===== config.mk =====
export PLATFORM = ihp-sg13g2
export DESIGN_NAME = v3a_queue_op_issuer
export DESIGN_NICKNAME = d
export VERILOG_FILES = /design/src/rtl/v3a_queue_op_issuer.sv
export SDC_FILE = /design/constraint.sdc
export NUM_CORES = 1
export LEC_CHECK = 0
export BUFFER_PORTS_ARGS = -buffer_cell sg13g2_buf_2
export CELL_PAD_IN_SITES_DETAIL_PLACEMENT = 1
export CELL_PAD_IN_SITES_GLOBAL_PLACEMENT = 1
export CORE_ASPECT_RATIO = 0.9
export CORE_UTILIZATION = 39
export DETAILED_ROUTE_END_ITERATION = 6
export MAX_ROUTING_LAYER = Metal4
export PLACE_DENSITY_LB_ADDON = 0.1
export RECOVER_POWER = 50
export SYNTH_ARGS = -nofsm -noshare
export SYNTH_HDL_FRONTEND = slang
export SYNTH_SLANG_ARGS = --single-unit

===== constraint.sdc =====
create_clock -name clk -period 3 [get_ports clk]
set_input_delay 0.3 -clock clk [delete_from_list [all_inputs] [get_ports clk]]
set_output_delay 0.3 -clock clk [all_outputs]
set_load 0.005 [all_outputs]

===== src/rtl/v3a_queue_op_issuer.sv =====
// v3a_queue_op_issuer: single-outstanding command initiator for the v3a
// double-ended tagged queue. Keeps a shadow occupancy count, pre-rejects
// overflow/underflow and illegal opcodes, and bounds every queue wait.
module v3a_queue_op_issuer #(
  parameter int unsigned p_depth     = 32,
  parameter int unsigned p_ptrwidth  = $clog2(p_depth),
  parameter int unsigned p_chanwidth = 32,
  parameter int unsigned p_timeout   = 2 * p_depth + 8
) (
  input  logic                   clk,
  input  logic                   rst,
  input  logic                   cmd_val,
  output logic                   cmd_rdy,
  input  logic [2:0]             cmd_op,
  input  logic [p_ptrwidth-1:0]  cmd_tag,
  input  logic [p_chanwidth-1:0] cmd_data,
  output logic                   resp_val,
  input  logic                   resp_rdy,
  output logic [2:0]             resp_op,
  output logic                   resp_err,
  output logic [p_ptrwidth-1:0]  resp_tag,
  output logic [p_chanwidth-1:0] resp_data,
  output logic [p_ptrwidth:0]    occ_count,
  output logic                   enq_back_en,
  output logic                   enq_front_en,
  output logic                   deq_front_en,
  output logic                   deq_back_en,
  output logic                   upd_en,
  output logic                   del_en,
  input  logic                   enq_back_cpl,
  input  logic                   enq_front_cpl,
  input  logic                   deq_front_cpl,
  input  logic                   deq_back_cpl,
  input  logic                   upd_cpl,
  input  logic                   del_cpl,
  input  logic [p_ptrwidth-1:0]  enq_back_tag_out,
  input  logic [p_ptrwidth-1:0]  enq_front_tag_out,
  input  logic [p_chanwidth-1:0] deq_front_data,
  input  logic [p_chanwidth-1:0] deq_back_data,
  output logic [p_chanwidth-1:0] enq_back_data,
  output logic [p_chanwidth-1:0] enq_front_data,
  output logic [p_chanwidth-1:0] upd_data_in,
  output logic [p_ptrwidth-1:0]  upd_tag_in,
  output logic [p_ptrwidth-1:0]  del_tag_in
);

  localparam int unsigned occ_w = p_ptrwidth + 1;
  localparam int unsigned cnt_w = $clog2(p_timeout + 1);

  localparam logic [1:0] st_idle = 2'd0;
  localparam logic [1:0] st_wait = 2'd1;
  localparam logic [1:0] st_resp = 2'd2;

  localparam logic [2:0] op_enq_back  = 3'd0;
  localparam logic [2:0] op_enq_front = 3'd1;
  localparam logic [2:0] op_deq_front = 3'd2;
  localparam logic [2:0] op_deq_back  = 3'd3;
  localparam logic [2:0] op_upd       = 3'd4;
  localparam logic [2:0] op_del       = 3'd5;

  logic [1:0]             state_q, state_d;
  logic [cnt_w-1:0]       cnt_q, cnt_d;
  logic [occ_w-1:0]       occ_q, occ_d;
  logic [2:0]             op_q, op_d;
  logic [p_ptrwidth-1:0]  tag_q, tag_d;
  logic [p_chanwidth-1:0] data_q, data_d;
  logic                   err_q, err_d;
  logic [p_ptrwidth-1:0]  rtag_q, rtag_d;
  logic [p_chanwidth-1:0] rdata_q, rdata_d;

  logic own_cpl;
  logic wait_fire;
  logic cmd_is_enq, cmd_is_ill, cmd_rej, cmd_has_tag;

  // Completion of the op currently in flight; all other cpl lines are ignored
  always_comb begin
    own_cpl = 1'b0;
    case (op_q)
      op_enq_back:  own_cpl = enq_back_cpl;
      op_enq_front: own_cpl = enq_front_cpl;
      op_deq_front: own_cpl = deq_front_cpl;
      op_deq_back:  own_cpl = deq_back_cpl;
      op_upd:       own_cpl = upd_cpl;
      op_del:       own_cpl = del_cpl;
      default:      own_cpl = 1'b0;
    endcase
  end

  // Local admission check on the incoming command
  always_comb begin
    cmd_is_ill  = (cmd_op > op_del);
    cmd_is_enq  = (cmd_op == op_enq_back) || (cmd_op == op_enq_front);
    cmd_has_tag = (cmd_op == op_upd) || (cmd_op == op_del);
    cmd_rej     = cmd_is_ill
                || (cmd_is_enq && (occ_q == occ_w'(p_depth)))
                || (!cmd_is_enq && (occ_q == '0));
  end

  // Next-state and response capture
  always_comb begin
    state_d = state_q;
    cnt_d   = cnt_q;
    occ_d   = occ_q;
    op_d    = op_q;
    tag_d   = tag_q;
    data_d  = data_q;
    err_d   = err_q;
    rtag_d  = rtag_q;
    rdata_d = rdata_q;
    case (state_q)
      st_idle: begin
        if (cmd_val) begin
          op_d    = cmd_op;
          tag_d   = cmd_tag;
          data_d  = cmd_data;
          rdata_d = '0;
          rtag_d  = cmd_has_tag ? cmd_tag : '0;
          if (cmd_rej) begin
            err_d   = 1'b1;
            state_d = st_resp;
          end else begin
            err_d   = 1'b0;
            cnt_d   = '0;
            state_d = st_wait;
          end
        end
      end
      st_wait: begin
        if (own_cpl) begin
          err_d   = 1'b0;
          state_d = st_resp;
          case (op_q)
            op_enq_back: begin
              rtag_d = enq_back_tag_out;
              occ_d  = occ_q + occ_w'(1);
            end
            op_enq_front: begin
              rtag_d = enq_front_tag_out;
              occ_d  = occ_q + occ_w'(1);
            end
            op_deq_front: begin
              rtag_d  = '0;
              rdata_d = deq_front_data;
              occ_d   = occ_q - occ_w'(1);
            end
            op_deq_back: begin
              rtag_d  = '0;
              rdata_d = deq_back_data;
              occ_d   = occ_q - occ_w'(1);
            end
            op_del:  occ_d = occ_q - occ_w'(1);
            default: occ_d = occ_q;
          endcase
        end else if (cnt_q == cnt_w'(p_timeout - 1)) begin
          err_d   = 1'b1;
          state_d = st_resp;
        end else begin
          cnt_d = cnt_q + cnt_w'(1);
        end
      end
      st_resp: begin
        if (resp_rdy) state_d = st_idle;
      end
      default: state_d = st_idle;
    endcase
  end

  // State and datapath registers
  always_ff @(posedge clk) begin
    if (rst) begin
      state_q <= st_idle;
      cnt_q   <= '0;
      occ_q   <= '0;
      op_q    <= '0;
      tag_q   <= '0;
      data_q  <= '0;
      err_q   <= 1'b0;
      rtag_q  <= '0;
      rdata_q <= '0;
    end else begin
      state_q <= state_d;
      cnt_q   <= cnt_d;
      occ_q   <= occ_d;
      op_q    <= op_d;
      tag_q   <= tag_d;
      data_q  <= data_d;
      err_q   <= err_d;
      rtag_q  <= rtag_d;
      rdata_q <= rdata_d;
    end
  end

  // Enable is masked by own_cpl so the queue never sees a re-fire in the cpl cycle
  always_comb begin
    wait_fire    = (state_q == st_wait) && !own_cpl;
    enq_back_en  = wait_fire && (op_q == op_enq_back);
    enq_front_en = wait_fire && (op_q == op_enq_front);
    deq_front_en = wait_fire && (op_q == op_deq_front);
    deq_back_en  = wait_fire && (op_q == op_deq_back);
    upd_en       = wait_fire && (op_q == op_upd);
    del_en       = wait_fire && (op_q == op_del);
  end

  assign cmd_rdy        = (state_q == st_idle);
  assign resp_val       = (state_q == st_resp);
  assign resp_op        = op_q;
  assign resp_err       = err_q;
  assign resp_tag       = rtag_q;
  assign resp_data      = rdata_q;
  assign occ_count      = occ_q;
  assign enq_back_data  = data_q;
  assign enq_front_data = data_q;
  assign upd_data_in    = data_q;
  assign upd_tag_in     = tag_q;
  assign del_tag_in     = tag_q;

endmodule


## Word level (Yosys, flattened, before mapping)

Cells that the tools add are included.

- Memories: 0
- Output and inout bits: 161
- Bits in registers: 93
- Bits in latches: 0
- Input port bits: 124
- ROM bits: 0
- Bits in writable memories: 0

- Equality and inequality tests: 21
- Multiply operators: 0
- Reductions and logical operators: 31
- $add $sub $neg: 3
- Bitwise gates (word level): 0
- Mux-type cells: 27
- Magnitude comparators: 1
- Shift operators: 0
- Div/mod/pow operators: 0

Operators by type and width:

| cell | number |
|---|---|
| $pmux 32 s2 | 2 |
| $mux 32 | 2 |
| $mux 7 | 4 |
| $mux 5 | 3 |
| $pmux 5 s3 | 1 |
| $pmux 7 s2 | 1 |
| $eq 3x3->1 const B | 4 |
| $pmux 6 s2 | 1 |
| $mux 2 | 5 |
| $ne 2x2->1 const B | 5 |
| $pmux 5 s2 | 1 |
| $logic_and 1x1->1 | 9 |
| $reduce_and 3->1 | 3 |
| $reduce_and 4->1 | 2 |
| $add 7x1->7 const B | 1 |
| $eq 7x7->1 const B | 1 |
| $add 6x1->6 const B | 1 |
| $eq 3x1->1 const B | 2 |
| $eq 3x2->1 const B | 2 |
| $eq 6x6->1 const B | 1 |
| $logic_not 3->1 | 2 |
| $logic_not 6->1 | 1 |
| $pmux 1 s6 | 1 |
| $pmux 2 s3 | 1 |
| other kinds (18) | 27 |

## Longest topological paths before layout

Gate-level depths: netlist of the first run.

- Depth after elaboration: 8
- Gate-level depth with buffers: 9

## Least setup slack after synthesis of the first run

Ideal clock, no wire load.

- Kind: reg2reg
- From: reg op_q[2], in the netlist resp_op[2]
- To: reg rdata_q[10], in the netlist resp_data[10]
- Cell stages (with the launch flop): 10
- Path slack: 1,744 ps
- Arrival: 1,134 ps
- Clock period less this slack: 1,256 ps
- Path through: dfrbpq_1 > buf_8 > mux2_1 > a22oi_1 > buf_4 > a22oi_1 > o21ai_1 > buf_8 > buf_16 > mux2_1

- Word-level cells in the longest chain between the ends: 4
- Elaborated cells on any way between the ends: 13
- Classes of those cells: eq/ne (7); mux (4); reduce/logical (2)

Ends and longest elaborated chain:

| element | line | RTL |
|---|---|---|
| start: declaration | 64 | `logic [2:0] op_q, op_d;` |
| start signal: assignment | 184 | `op_q <= op_d;` |
| $eq 3x3->1 (tied with other cells) | 78 | `case (op_q)` |
| $pmux 1 s6 or $pmux 32 s2 (tied branches) | 78, 132 |  |
| $ne 2x2->1 (no line) or $mux 32 (tied branches) | n/a |  |
| $reduce_and 4->1 (no line) or $pmux 32 s2 (tied branches) | n/a |  |
| end signal: assignment | 189 | `rdata_q <= rdata_d;` |
| end: declaration | 69 | `logic [p_chanwidth-1:0] rdata_q, rdata_d;` |

Several ways; a longest one is shown, not always the timed one. The select of a mux whose other input is x is not followed.
A chain may end at the register's enable or synchronous reset.

## Worst setup path in the final report of the first run

- From: reg op_q[2], in the netlist resp_op[2]
- To: reg rdata_q[9], in the netlist resp_data[9]

Same word-level chain as after synthesis.

==> results.toml, run 1 <==
[run_status]
status = "finished, violations left"
violations = "max-fanout violations"

[sta]
worst_pin_slew_ns = 0.416
layout_setup_ws_ns = 0.964
finalClockSkew_ns = 0.00211
rsz0062_at_grt = "no"
drv_fanout = 1
hold_viol_final = 0
slew_viol_final = 0
period_share = 0.679
fmax_ghz = 0.491
finalSetupTns_ns = 0
period_needed_ns = 2.04
setup_viol = 0
max_slew_margin = 0.834

[grt]
grtUsageTotal = 0.134
grt_pass1_wl_um = 41000
antenna_found_initial = 0
grt_overflow_total = 0
grt_pass1_vias = 5580
grt_max_degree = 17

[die]
design.portCount = 285
start_util = 0.401
die-area_mm2 = 0.0379
num_tap_cells = 0
die_w_um = 203
die_height_um = 186
core_area_mm2 = 0.0248
rows = 39

[final_layout]
postLayoutCellArea_mm2 = 0.0130
syn_to_final_growth_pct = 30.9
fin_util = 0.525
num_antenna_cells = 0
final_cell_mix = "buf_1, nand2_1, buf_2"
drive_gt1_frac = 0.182
fin_nets = 1112
final_common_cell = "buf_1"
num-fill-cells = 1860

[synth]
ys_ff_latch = 93
ys_types = 34
postSynthAreaPerCell_um2 = 15.0
synth.top_cell.area_share = 0.458
yosys_warnings = 1
syn_area_mm2 = 0.00994
syn-instance-count = 661
synthTopCellsByArea = "dfrbpq_1, nand2_1, a21oi_1, mux2_1, buf_1"
netlist.top_cell.by_area = "dfrbpq_1"
ys_seq_area_frac = 0.458

[power]
clockPowerShare = 0.339
leakagePower_nw = 693
switching_share = 0.195
intPower_mw = 2.79
ir_drop_v = 0.00553
p_switching_mw = 0.674
p_per_area_mw_per_mm2 = 266
pwr-share-comb = 0.137
seqPwrFrac = 0.523

[drt]
via_per_inst = 5.17
ant_nets = 0
drt_wl_total_um = 27400
wl_metal4_um = 194
dr.pass1.iters = 4
drt_iter0_drc = 215
wl_metal3_um = 11800
wire_per_inst_um = 27.7
detail_route.drc_violations = 0
vias = 5112
drt-metal2-wl_um = 15400

[worst_setup_path]
cp.required_ns = 3.17
slowest_stage = "buf_1"
path_common_cell = "buf_1"
arrival_ns = 2.21
critPathKind = "register to register"
start_kind = "register"
critPathBufInv = 3
r2r_start = "resp_op[2]"
path_delay_family = "buffers and inverters"
max_stage_delay_ns = 0.28
cp-startpoint = "resp_op[2]"
path_cells = "buf_1 -> mux2_1 -> a21oi_2 -> a22oi_1 -> o21ai_1 -> buf_1 -> buf_1 -> mux2_1"
endpoint_kind = "register"
worst-path-max-fanout = 8

[cts]
post_cts.repair.setup_buffers = 0
clkTransAtPathRegs_ns = 0.03
cts_sinks = 93
clockBufferDepth = 2
insertion_delay_ns = 0.29
cts_buffers = 17
postCtsHoldBufs = 0
root_buffer = "buf_8"
h-tree-depth = 4
cts_tree = "done"
cts_resized = 0

[placed_design]
gp_congestion = 0.755
dp_slack_ns = 0.895
io_buffers = 284
placed_cell_area_mm2 = 0.0125
hpwl_um = 23300

[min_path]
worstHoldStart = "cmd_data[1]"
hp-class = "primary input to register"

[job]
cap_violations = 0
power by group through the flow:
stage | clock (mW) | sequential [mW] | combinational, mW
2_1_floorplan | 0 | 1.82 | 0.339
3_3_place_gp | 0 | 1.83 | 0.495
3_5_place_dp | 0 | 1.83 | 0.506
4_1_cts | 1.20 | 1.82 | 0.509
5_1_grt | 1.24 | 1.82 | 0.531
6_report | 1.18 | 1.81 | 0.476
synthesized netlist by cell type:
library cell,number
a21o_1,8
a21oi_1,86
a21oi_2,1
a221oi_1,6
a22oi_1,4
and2_1,2
and3_1,1
and4_1,5
buf_1,101
buf_16,3
buf_2,10
buf_4,3
buf_8,4
dfrbpq_1,93
inv_1,11
mux2_1,43
nand2_1,157
nand2b_1,9
nand3_1,10
nand3b_1,1
nand4_1,1
nor2_1,14
nor2_2,1
nor2b_1,42
nor2b_2,3
nor3_1,4
nor3_2,1
nor4_1,8
o21ai_1,16
or2_1,3
or3_1,2
or4_1,3
tiehi,1
xnor2_1,4
state kept, by name, summed over array words and instances (netlist names):
name           flops
resp_err           1
resp_tag           5
enq_back_data     32
occ_count          6
del_tag_in         5
state_q            2
resp_op            3
resp_data         32
cnt_q              7
worst min-delay path, stage by stage:
cell and delay, ns:
buf_2 0.06, nand2_1 0.03, a21oi_1 0.05
cell type report:
| cell class | count | area [µm²] | area share |
|---|---|---|---|
| inverters | 11 | 59.9 | 0.00460 |
| flip-flops and latches | 93 | 4560 | 0.350 |
| tie cells | 93 | 675 | 0.0519 |
| repair buffers | 337 | 2730 | 0.210 |
| clock buffers | 17 | 749 | 0.0576 |
| multi-input cells | 435 | 4220 | 0.324 |
| clock inverters | 3 | 16.3 | 0.00126 |
worst paths after layout:
check	endpoint	slack, ns	cells past startpoint
max	resp_data[9]	0.96	8
min reg2reg	resp_tag[2]	0.31	2
max reg2reg	resp_data[9]	0.96	8
min	enq_back_data[1]	0.18	3
cells by family after synthesis:
kind of cell	share of synthesized area
simple gates	0.222
buf+inv	0.116
compound gates	0.118
flops	0.458
mux	0.0785
xor+xnor	0.00584
other cells	0.000730
metal layers:
| metal | share of wire | track usage |
|---|---|---|
| Metal2 | 0.56 | 0.248 |
| Metal3 | 0.43 | 0.148 |
| Metal4 | 0.0071 | 0 |
| Metal5 | 0 | - |
stage by stage:
step | power, mW | hold slack, ns | std cells
after floorplan | 2.16 | 0.289 | 753
after CTS | 3.52 | 0.151 | 989
after global placement | 2.32 | 0.298 | 969
after detailed placement | 2.34 | 0.301 | 969
final | 3.46 | 0.176 | 989
after global routing | 3.60 | 0.159 | 989
Power figures use the tool's default switching activity.
==> inputs of run 2 (changes only) <==
--- a/config.mk
+++ b/config.mk
@@ -9,7 +9,7 @@
 export CELL_PAD_IN_SITES_DETAIL_PLACEMENT = 1
 export CELL_PAD_IN_SITES_GLOBAL_PLACEMENT = 1
 export CORE_ASPECT_RATIO = 0.9
-export CORE_UTILIZATION = 39
+export CORE_UTILIZATION = 36
 export DETAILED_ROUTE_END_ITERATION = 6
 export MAX_ROUTING_LAYER = Metal4
 export PLACE_DENSITY_LB_ADDON = 0.1
==> constraint.sdc (replaced) <==
create_clock -name clk -period 1.9 [get_ports clk]
set_input_delay 0.19 -clock clk [delete_from_list [all_inputs] [get_ports clk]]
set_output_delay 0.19 -clock clk [all_outputs]
set_load 0.005 [all_outputs]
==> results.toml, run 2 (synthesis results as in run 1) <==
[worst_setup_path]
worst-path-max-fanout = 5
path_cells = "buf_1 -> nor2b_2 -> a22oi_1 -> nand2_1 -> nor4_1 -> buf_2"
cp.required_ns = 1.71
path_delay_family = "simple AND/OR/NAND/NOR gates"
critPathKind = "register to output port"
cp-startpoint = "resp_op[2]"
slowest_stage = "dfrbpq_1"
start_kind = "register"
r2r_start = "resp_op[2]"
endpoint_kind = "output port"
critPathBufInv = 2
max_stage_delay_ns = 0.24
arrival_ns = 1.51

[drt]
via_per_inst = 5.25
drt-metal2-wl_um = 16000
ant_nets = 0
drt_iter0_drc = 224
wire_per_inst_um = 27.9
wl_metal3_um = 11400
detail_route.drc_violations = 0
vias = 5233
topRoutingLayerUsed = "Metal4"
drt_wl_total_um = 27800
dr.pass1.iters = 4
wl_metal4_um = 448

[power]
ir_drop_v = 0.00507
p_per_area_mw_per_mm2 = 421
power_mw = 5.50
leakagePower_nw = 841

[placed_design]
gp_congestion = 0.739
hpwl_um = 23500
io_buffers = 284

[grt]
grt_pass1_wl_um = 41200
grt_pass1_vias = 5578
grt_overflow_total = 0
grtUsageTotal = 0.126
grt_max_degree = 17
antenna_found_initial = 0

[sta]
worst_pin_slew_ns = 0.470
period_needed_ns = 1.70
hold_viol_final = 0
rsz0062_at_grt = "no"
period_share = 0.894
fmax_ghz = 0.589
slew_viol_final = 0
finalClockSkew_ns = 0.0156
finalSetupTns_ns = 0
max_slew_margin = 0.813
drv_fanout = 1
setup_viol = 0

[final_layout]
drive_gt1_frac = 0.184
fin_nets = 1119
multi_input_area_mm2 = 0.00422
final_common_cell = "buf_1"
final_cell_mix = "buf_1, buf_2, nand2_1"
num-fill-cells = 1998
num_antenna_cells = 0
syn_to_final_growth_pct = 31.5
regArea_mm2 = 0.00456

[cts]
cts_sinks = 93
cts_buffers = 17
h-tree-depth = 4
clockBufferDepth = 2
clkTransAtPathRegs_ns = 0.03
root_buffer = "buf_8"
cts_resized = 0
insertion_delay_ns = 0.31
cts_tree = "done"

[die]
die_height_um = 193
die_w_um = 210
design.portCount = 285
rows = 41
num_tap_cells = 0
die-area_mm2 = 0.0405
core_area_mm2 = 0.0271
start_util = 0.367

[min_path]
worstHoldStart = "cmd_data[18]"
hp-class = "primary input to register"

[run_status]
status = "finished, violations left"
violations = "max-fanout violations"

[job]
cap_violations = 0
run 2: area by class of cell:
class,count,area share
Clock buffer,17,0.0573
Inverter,11,0.00458
Timing Repair Buffer,344,0.214
Clock inverter,3,0.00125
Sequential cell,93,0.349
Tie cell,93,0.0516
Multi-Input combinational cell,435,0.323
run 2: metal layers:
metal	up-vias	GRT usage
Metal3	44	0.133
Metal1	2767	-
Metal5	-	-
Metal4	0	0.00112
Metal2	2422	0.241
run 2: metrics by stage:
step                 util  cells  cell area (µm²)  setup slack, ns  hold WS (ns)
floorplan               -    753            10600            0.644         0.289
detailed placement  0.461    971            12500            0.193         0.308
global placement    0.461    971            12500            0.287         0.302
global route        0.483    996            13100           0.0549       0.00369
finish              0.483    996            13100            0.201        0.0528
CTS                 0.489    991            13300           0.0808        0.0392
run 2: worst register-to-register path: stages, from the launching register on:
cell      delay [ns]
dfrbpq_1        0.24
buf_1           0.16
nor2b_2         0.08
a22oi_1         0.18
buf_1           0.12
a22oi_1         0.08
o21ai_1         0.08
buf_2           0.17
buf_1           0.23
mux2_1          0.21
run 2: path summary, 6_finish.rpt:
check        slack (ns)  cells past startpoint                 to
max                0.20                      6             upd_en
min                0.05                      3  enq_back_data[18]
min reg2reg        0.31                      2      del_tag_in[3]
max reg2reg        0.26                      9       resp_data[6]
run 2: power by group:
group          switching, mW  internal (mW)
Combinational          0.413          0.353
Sequential            0.0643           2.80
Clock                  0.607           1.27
run 2: what timing repair did:
action | CTS | global route
hold buffers | 0 | 1
endpoints found under the hold margin | 0 | 1
setup endpoints to repair | 0 | 2
setup buffers | 0 | 4
==> inputs of run 3 (changes only) <==
--- a/config.mk
+++ b/config.mk
@@ -5,15 +5,16 @@
 export SDC_FILE = /design/constraint.sdc
 export NUM_CORES = 1
 export LEC_CHECK = 0
-export BUFFER_PORTS_ARGS = -buffer_cell sg13g2_buf_2
+export BUFFER_PORTS_ARGS = -buffer_cell sg13g2_buf_4
 export CELL_PAD_IN_SITES_DETAIL_PLACEMENT = 1
 export CELL_PAD_IN_SITES_GLOBAL_PLACEMENT = 1
 export CORE_ASPECT_RATIO = 0.9
+export CORE_MARGIN = 24
 export CORE_UTILIZATION = 36
 export DETAILED_ROUTE_END_ITERATION = 6
 export MAX_ROUTING_LAYER = Metal4
 export PLACE_DENSITY_LB_ADDON = 0.1
-export RECOVER_POWER = 50
+export RECOVER_POWER = 100
 export SYNTH_ARGS = -nofsm -noshare
 export SYNTH_HDL_FRONTEND = slang
 export SYNTH_SLANG_ARGS = --single-unit
==> results.toml, run 3 (synthesis results as in run 1) <==
[power]
p_switching_mw = 1.08
ir_drop_v = 0.0101
p_per_area_mw_per_mm2 = 385
power_mw = 5.66
clockPowerShare = 0.330
switching_share = 0.191
seqPwrFrac = 0.505
intPower_mw = 4.57
pwr-share-comb = 0.165
leakagePower_nw = 771

[drt]
drt_iter0_drc = 252
vias = 5175
wire_per_inst_um = 30.0
ant_nets = 0
dr.pass1.iters = 4
via_per_inst = 5.22
drt_wl_total_um = 29700
detail_route.drc_violations = 0

[final_layout]
fin_nets = 1114
fin_util = 0.542
syn_to_final_growth_pct = 47.8
postLayoutCellArea_mm2 = 0.0147
num_antenna_cells = 0
final_cell_mix = "nand2_1, dlygate4sd2_1, buf_4"
num-fill-cells = 1857
drive_gt1_frac = 0.154
regArea_mm2 = 0.00456
multi_input_area_mm2 = 0.00421
final_common_cell = "nand2_1"

[cts]
cts_tree = "done"
clkTransAtPathRegs_ns = 0.03
cts_sinks = 93
h-tree-depth = 4
clockBufferDepth = 2
postCtsHoldBufs = 0
insertion_delay_ns = 0.30
root_buffer = "buf_8"
cts_buffers = 17

[worst_setup_path]
cp.required_ns = 2.08
r2r_start = "state_q[0]"
r2r-end = "cnt_q[5]"
path_delay_family = "simple AND/OR/NAND/NOR gates"
start_kind = "register"
arrival_ns = 1.92
path_cells = "nor2b_1 -> buf_2 -> nand2b_1 -> buf_1 -> buf_1 -> nor4_1 -> a21o_1"
endpoint_kind = "register"
worst-path-max-fanout = 8
path_common_cell = "buf_1"
slowest_stage = "nor2b_1"
critPathBufInv = 3
reg2reg_depth = 7
rrSetupSlack_ns = 0.16
max_stage_delay_ns = 0.36
critPathKind = "register to register"

[grt]
grt_pass1_vias = 5706
antenna_found_initial = 0
grt_max_degree = 17
grt_pass1_wl_um = 43600
grtUsageTotal = 0.118
grt_overflow_total = 0

[run_status]
violations = "max-fanout violations"
status = "finished, violations left"

[placed_design]
io_buffers = 284
gp_congestion = 0.760
placed_cell_area_mm2 = 0.0141
hpwl_um = 25500

[die]
die_w_um = 223
rows = 41
die-area_mm2 = 0.0459
core_area_mm2 = 0.0271
num_tap_cells = 0
start_util = 0.367
die_height_um = 206
design.portCount = 285

[sta]
finalClockSkew_ns = 0.00453
max_slew_margin = 0.811
period_needed_ns = 1.74
worst_pin_slew_ns = 0.473
setup_viol = 0
drv_fanout = 1
finalSetupTns_ns = 0
period_share = 0.916
fmax_ghz = 0.575
hold_viol_final = 0
slew_viol_final = 0
hold_ws_ns = 0.0608
rsz0062_at_grt = "no"

[job]
cap_violations = 0

[min_path]
min_to = "enq_back_data[19]"
hold_depth = 3
worstHoldStart = "cmd_data[19]"
hp-class = "primary input to register"
run 3: tightest hold or removal path: stages:
cell	delay, ns
buf_4	0.06
nand2_1	0.03
a21oi_1	0.05
run 3: final cells by class:
class / instances / area share
Sequential cell: 93 / 0.310
Timing Repair Buffer: 339 / 0.301
Multi-Input combinational cell: 435 / 0.287
Clock buffer: 17 / 0.0510
Tie cell: 93 / 0.0459
Inverter: 11 / 0.00408
Clock inverter: 3 / 0.00111
run 3: repair_timing:
action	CTS	global route
hold endpoints to repair	0	0
endpoints found under the setup margin	0	6
gates resized for setup	0	1
setup buffers	0	0
run 3: layer usage:
| layer | GRT usage | wire length, µm |
|---|---|---|
| Metal3 | 0.126 | 12200 |
| Metal2 | 0.226 | 17100 |
| Metal4 | 0 | 400 |
| Metal5 | - | 0 |
run 3: power by group through the flow:
stage / Combinational, mW / Clock [mW] / Sequential (mW)
final: 0.934 / 1.87 / 2.86
after global routing: 1.02 / 1.98 / 2.87
after floorplan: 0.535 / 0 / 2.87
after CTS: 1.02 / 1.91 / 2.88
after detailed placement: 1.01 / 0 / 2.90
after global placement: 0.992 / 0 / 2.90
run 3: worst max path at each step:
stage	from	endpoint	slack (ns)	cells after the start
after floorplan	resp_op[2]	resp_data[10]	0.64	9
after global placement	state_q[0]	enq_back_data[26]	0.30	10
after CTS	state_q[0]	enq_back_data[21]	0.15	10
after detailed placement	state_q[0]	enq_back_data[21]	0.16	10
after global routing	state_q[0]	cnt_q[5]	0.02	7
final	state_q[0]	cnt_q[5]	0.16	7
run 3: per-stage QoR:
step | instances | setup WS (ns)
after detailed placement | 971 | 0.164
after CTS | 991 | 0.151
after global placement | 971 | 0.303
after global routing | 991 | 0.0218
final | 991 | 0.160
after floorplan | 753 | 0.644
